### config.mk
export PLATFORM = ihp-sg13g2
export DESIGN_NAME = mips_mc_ctrl
export DESIGN_NICKNAME = d
export VERILOG_FILES = /design/src/rtl/mips_mc_pkg.sv /design/src/rtl/mips_mc_aludec.sv /design/src/rtl/mips_mc_ctrl.sv
export SDC_FILE = /design/constraint.sdc
export NUM_CORES = 1
export LEC_CHECK = 0
export BUFFER_PORTS_ARGS = -buffer_cell sg13g2_buf_2
export CAP_MARGIN = 10
export CELL_PAD_IN_SITES_DETAIL_PLACEMENT = 0
export CELL_PAD_IN_SITES_GLOBAL_PLACEMENT = 1
export CORE_AREA = 18 18 81 84
export CTS_BUF_LIST = sg13g2_buf_16
export DETAILED_ROUTE_END_ITERATION = 10
export DIE_AREA = 0 0 99 102
export PLACE_DENSITY = 0.76
export SYNTH_ARGS = -nofsm -noshare
export SYNTH_HDL_FRONTEND = slang
export SYNTH_HIERARCHICAL = 1
export SYNTH_SLANG_ARGS = --single-unit
### constraint.sdc
create_clock -name clk -period 1.58 [get_ports clk]
set_input_delay 0 -clock clk [delete_from_list [all_inputs] [get_ports clk]]
set_output_delay 0 -clock clk [all_outputs]
set_load 0.1 [all_outputs]
### src/rtl/mips_mc_pkg.sv
// Shared types and constants for the multicycle MIPS controller: state codes,
// opcode/funct values, aluop encodings and the supported-opcode check.
package mips_mc_pkg;

  typedef enum logic [3:0] {
    S_FETCH   = 4'd0,
    S_DECODE  = 4'd1,
    S_MEMADR  = 4'd2,
    S_MEMRD   = 4'd3,
    S_MEMWB   = 4'd4,
    S_MEMWR   = 4'd5,
    S_RTYPEEX = 4'd6,
    S_RTYPEWB = 4'd7,
    S_BEQEX   = 4'd8,
    S_ADDIEX  = 4'd9,
    S_ADDIWB  = 4'd10,
    S_JEX     = 4'd11
  } state_e;

  localparam logic [5:0] OP_RTYPE = 6'b000000;
  localparam logic [5:0] OP_LW    = 6'b100011;
  localparam logic [5:0] OP_SW    = 6'b101011;
  localparam logic [5:0] OP_BEQ   = 6'b000100;
  localparam logic [5:0] OP_ADDI  = 6'b001000;
  localparam logic [5:0] OP_J     = 6'b000010;

  localparam logic [5:0] FN_ADD = 6'b100000;
  localparam logic [5:0] FN_SUB = 6'b100010;
  localparam logic [5:0] FN_AND = 6'b100100;
  localparam logic [5:0] FN_OR  = 6'b100101;
  localparam logic [5:0] FN_SLT = 6'b101010;

  localparam logic [1:0] ALUOP_ADD   = 2'b00;
  localparam logic [1:0] ALUOP_SUB   = 2'b01;
  localparam logic [1:0] ALUOP_FUNCT = 2'b10;

  localparam logic [2:0] ALU_AND = 3'b000;
  localparam logic [2:0] ALU_OR  = 3'b001;
  localparam logic [2:0] ALU_ADD = 3'b010;
  localparam logic [2:0] ALU_SUB = 3'b110;
  localparam logic [2:0] ALU_SLT = 3'b111;

  function automatic logic op_supported(input logic [5:0] opc);
    case (opc)
      OP_RTYPE, OP_LW, OP_SW, OP_BEQ, OP_ADDI, OP_J: op_supported = 1'b1;
      default:                                       op_supported = 1'b0;
    endcase
  endfunction

endpackage

### src/rtl/mips_mc_aludec.sv
// ALU operation decode from aluop and funct; purely combinational, no backpressure.
module mips_mc_aludec
  import mips_mc_pkg::*;
(
  input  logic [1:0] aluop,
  input  logic [5:0] funct,
  output logic [2:0] alucontrol
);

  always_comb begin
    alucontrol = ALU_ADD;
    case (aluop)
      ALUOP_SUB: alucontrol = ALU_SUB;
      ALUOP_FUNCT: begin
        case (funct)
          FN_ADD:  alucontrol = ALU_ADD;
          FN_SUB:  alucontrol = ALU_SUB;
          FN_AND:  alucontrol = ALU_AND;
          FN_OR:   alucontrol = ALU_OR;
          FN_SLT:  alucontrol = ALU_SLT;
          default: alucontrol = ALU_ADD;
        endcase
      end
      default: alucontrol = ALU_ADD;
    endcase
  end

endmodule

### src/rtl/mips_mc_ctrl.sv
// Multicycle MIPS control FSM; outputs decode the current state (3-5 cycles/instr).
// Define MIPS_MC_MEMWAIT_EN to stall FETCH/MEMRD/MEMWR until mem_ready.
module mips_mc_ctrl
  import mips_mc_pkg::*;
(
  input  logic       clk,
  input  logic       reset,
  input  logic [5:0] op,
  input  logic [5:0] funct,
  input  logic       zero,
  input  logic       mem_ready,
  output logic       iord,
  output logic       memwrite,
  output logic       irwrite,
  output logic       regdst,
  output logic       memtoreg,
  output logic       regwrite,
  output logic       alusrca,
  output logic [1:0] alusrcb,
  output logic [1:0] pcsrc,
  output logic       pcen,
  output logic [2:0] alucontrol,
  output logic       instr_done,
  output logic       illegal_op,
  output logic [3:0] state
);

  state_e     state_q, state_d;
  logic       mem_rdy;
  logic       pcwrite, branch;
  logic       irwrite_s, memwrite_s, regwrite_s;
  logic [1:0] aluop;

`ifdef MIPS_MC_MEMWAIT_EN
  assign mem_rdy = mem_ready;
`else
  logic unused_mem_ready;
  assign unused_mem_ready = mem_ready;
  assign mem_rdy = 1'b1;
`endif

  always_comb begin
    state_d = state_q;
    case (state_q)
      S_FETCH: if (mem_rdy) state_d = S_DECODE;
      S_DECODE: begin
        case (op)
          OP_LW, OP_SW: state_d = S_MEMADR;
          OP_RTYPE:     state_d = S_RTYPEEX;
          OP_BEQ:       state_d = S_BEQEX;
          OP_ADDI:      state_d = S_ADDIEX;
          OP_J:         state_d = S_JEX;
          default:      state_d = S_FETCH;
        endcase
      end
      S_MEMADR:  state_d = (op == OP_LW) ? S_MEMRD : S_MEMWR;
      S_MEMRD:   if (mem_rdy) state_d = S_MEMWB;
      S_MEMWR:   if (mem_rdy) state_d = S_FETCH;
      S_RTYPEEX: state_d = S_RTYPEWB;
      S_ADDIEX:  state_d = S_ADDIWB;
      default:   state_d = S_FETCH;
    endcase
  end

  always_ff @(posedge clk or negedge reset) begin
    if (!reset) state_q <= S_FETCH;
    else        state_q <= state_d;
  end

  always_comb begin
    iord       = 1'b0;
    memwrite_s = 1'b0;
    irwrite_s  = 1'b0;
    regdst     = 1'b0;
    memtoreg   = 1'b0;
    regwrite_s = 1'b0;
    alusrca    = 1'b0;
    alusrcb    = 2'b00;
    pcsrc      = 2'b00;
    pcwrite    = 1'b0;
    branch     = 1'b0;
    aluop      = ALUOP_ADD;
    instr_done = 1'b0;
    illegal_op = 1'b0;
    case (state_q)
      S_FETCH: begin
        irwrite_s = mem_rdy;
        pcwrite   = mem_rdy;
        alusrcb   = 2'b01;
      end
      S_DECODE: begin
        alusrcb    = 2'b11;
        illegal_op = ~op_supported(op);
      end
      S_MEMADR: begin
        alusrca = 1'b1;
        alusrcb = 2'b10;
      end
      S_MEMRD: iord = 1'b1;
      // Strobe stays up for the whole wait; completion is only the ready cycle.
      S_MEMWR: begin
        iord       = 1'b1;
        memwrite_s = 1'b1;
        instr_done = mem_rdy;
      end
      S_MEMWB: begin
        memtoreg   = 1'b1;
        regwrite_s = 1'b1;
        instr_done = 1'b1;
      end
      S_RTYPEEX: begin
        alusrca = 1'b1;
        aluop   = ALUOP_FUNCT;
      end
      S_RTYPEWB: begin
        regdst     = 1'b1;
        regwrite_s = 1'b1;
        instr_done = 1'b1;
      end
      S_BEQEX: begin
        alusrca    = 1'b1;
        aluop      = ALUOP_SUB;
        pcsrc      = 2'b01;
        branch     = 1'b1;
        instr_done = 1'b1;
      end
      S_ADDIEX: begin
        alusrca = 1'b1;
        alusrcb = 2'b10;
      end
      S_ADDIWB: begin
        regwrite_s = 1'b1;
        instr_done = 1'b1;
      end
      S_JEX: begin
        pcsrc      = 2'b10;
        pcwrite    = 1'b1;
        instr_done = 1'b1;
      end
      default: ;
    endcase
  end

  mips_mc_aludec u_aludec (
    .aluop      (aluop),
    .funct      (funct),
    .alucontrol (alucontrol)
  );

  // Write enables are killed by reset without waiting for the state flop.
  assign irwrite  = irwrite_s & reset;
  assign memwrite = memwrite_s & reset;
  assign regwrite = regwrite_s & reset;
  assign pcen     = (pcwrite | (branch & zero)) & reset;
  assign state    = state_q;

endmodule
==> reports/results.tsv <==
metric	value	unit
use_metal4	0	%
gp_congestion	0.516	
worstPathArrival	1.25	ns
syn_avg_cell_area	11.4	µm²
multi_input_area	693	µm²
min_path_type	in -> async	
synth_area	945	µm²
cts_tree	done	
clkTransAtPathRegs	0.02	ns
routed_wl	2.84	mm
synthXorXnorAreaFrac	3.07	%
yosysWarnings	4	
finalSetupViolations	0	
drive_above_1_share	40.8	%
cp_max_fo	8	
power.total	0.00112	W
cts-root-buf	buf_16	
synth.area.top_cells	dfrbpq_1 (21%), o21ai_1 (8.6%), nand3_1 (7.7%), nor3_1 (7.7%), nor2_1 (6.1%)	
first_iter_violations	50	
p_per_area	797	nW/µm²
wl_metal2	1.55	mm
reg2reg_from	state[0]	
antenna_found_initial	0	
synth_area_leader_cell	dfrbpq_1	
grt_setup_unrepaired	no	
synth_comb_area_leader	simple AND/OR/NAND/NOR gates	
synthToLayoutAreaGrowth	48.9	%
dieWidth	99	µm
crit_required	1.58	ns
synthFlopType	dfrbpq_1	
netlist_instances	83	
grt_max_degree	9	
final.period_utilization	79.3	%
htreeDepth	1	
setup_tns	0	ns
io_buffers	35	
path_class	reg -> out	
die_h	102	µm
tap_cells	0	
cts_setup_buffers	0	
drc	0	
slew_headroom	91.2	%
ys_ff_latch	4	
worst_clock_skew	0.000982	ns
ctsResizeCount	0	
start_util	23.6	%
fin_nets	138	
vias	684	
slew_violations	0	
largest_register_ffs	4	
leakage	167	nW
synth.net_count	99	
synth_compound_area_share	19.4	%
synthSimpleGateAreaFrac	48.9	%
grt_overflow	0	
routedWlPerCell	23.6	µm
route.metal4.wl	6	µm
busiest_layer	Metal2	
startpoint	state[0]	
drt_first_pass_iters	4	
grt_usage	4.29	%
routed-wl-metal3	1.27	mm
clk_path_buf_depth	2	
synth.most_common_cell	o21ai_1	
ys_seq_area_share	20.7	%
finalHoldViolations	0	
status	complete, no violations	
vias_per_cell	5.70	
final_antenna_net_count	0	
fmax	798	MHz
hold_buffers	0	
dieArea	10100	µm²
drv_fanout	0	
yosys-top-cells-count	o21ai_1 (9), nand3_1 (8), nor2_1 (8), nor3_1 (8)	
fillers	289	
metal3_usage	6.39	%
grt_pass1_vias	718	
clock-sinks	4	
ir_drop	5.92	mV
coreArea	4010	µm²
synth_cell_types	26	
synth_top_area_share	20.7	%
post-route-util	35.1	%
cts_buffers	3	
holdWs	0.117	ns
grt_pass1_wl	4.67	mm
hpwlAfterDp	2.38	mm
clk_latency	0.12	ns
maxCapViolCount	0	
tightest_slew	0.221	ns
ff_latch_area	203	µm²
cp-start-kind	flop	
io_pins	37	
cp-end-kind	output pin	
grt_util_metal2	11.2	%
synth_mux_area_share	0	%
n_antenna_cell	0	
num_rows	17	
layout_min_cycle_time	1.25	ns
[critical path, cell delays in order, from the launching register on]
cell      delay (ns)
dfrbpq_2        0.21
inv_1           0.10
nand3_1         0.17
nor2_1          0.12
nand3_1         0.16
or4_1           0.19
buf_2           0.20
[per-stage QoR]
step	std cells	cell area [µm²]	setup slack, ns
floorplan	83	996	-0.0104
global placement	117	1270	0.500
detailed placement	117	1270	0.453
CTS	120	1410	0.323
global route	120	1410	0.203
finish	120	1410	0.328
[logic make-up (layout without fill, tap and decap cells)]
family | after synthesis | after routing
compound gates | 18 | 18
xor+xnor | 2 | 2
buf+inv | 10 | 47
flops | 4 | 4
simple gates | 49 | 49
[cell usage in the layout, fill, tap and decap left out, drive strengths merged, types with 4 or more instances in the layout]
cell	n
and3	4
nor3	8
nand2	5
o21ai	9
nor2b	4
nand3	8
inv	5
nand2b	4
buf	42
dfrbpq	4
a21oi	5
nor2	9
[path summary, 6_finish.rpt]
path	endpoint	slack, ns	cells after the start
setup / recovery	alucontrol[1]	0.33	6
hold / removal	state[3]	0.12	1
setup reg to reg	state[1]	0.54	5
hold reg to reg	state[0]	0.39	2
max in group asynchronous	state[0]	1.44	1
min in group clk	state[0]	0.15	4
[routing by layer]
layer   up-vias  share of wire [%]
Metal5        -                  0
Metal4        0               0.21
Metal3        4                 45
Metal2      307                 55
Metal1      373                  -
[area by class of cell]
class,instances,share of cell area (%)
multi-input combinational,69,49.2
timing repair buffer,39,24.6
sequential,4,14.4
clock buffer,3,9.66
inverter,5,2.06
[report_power, final]
group	internal [W]	switching, W
logic	0.000127	0.000464
registers	0.000172	0.0000257
clock network	0.000275	0.0000572
(Power assumes the default switching activity.)
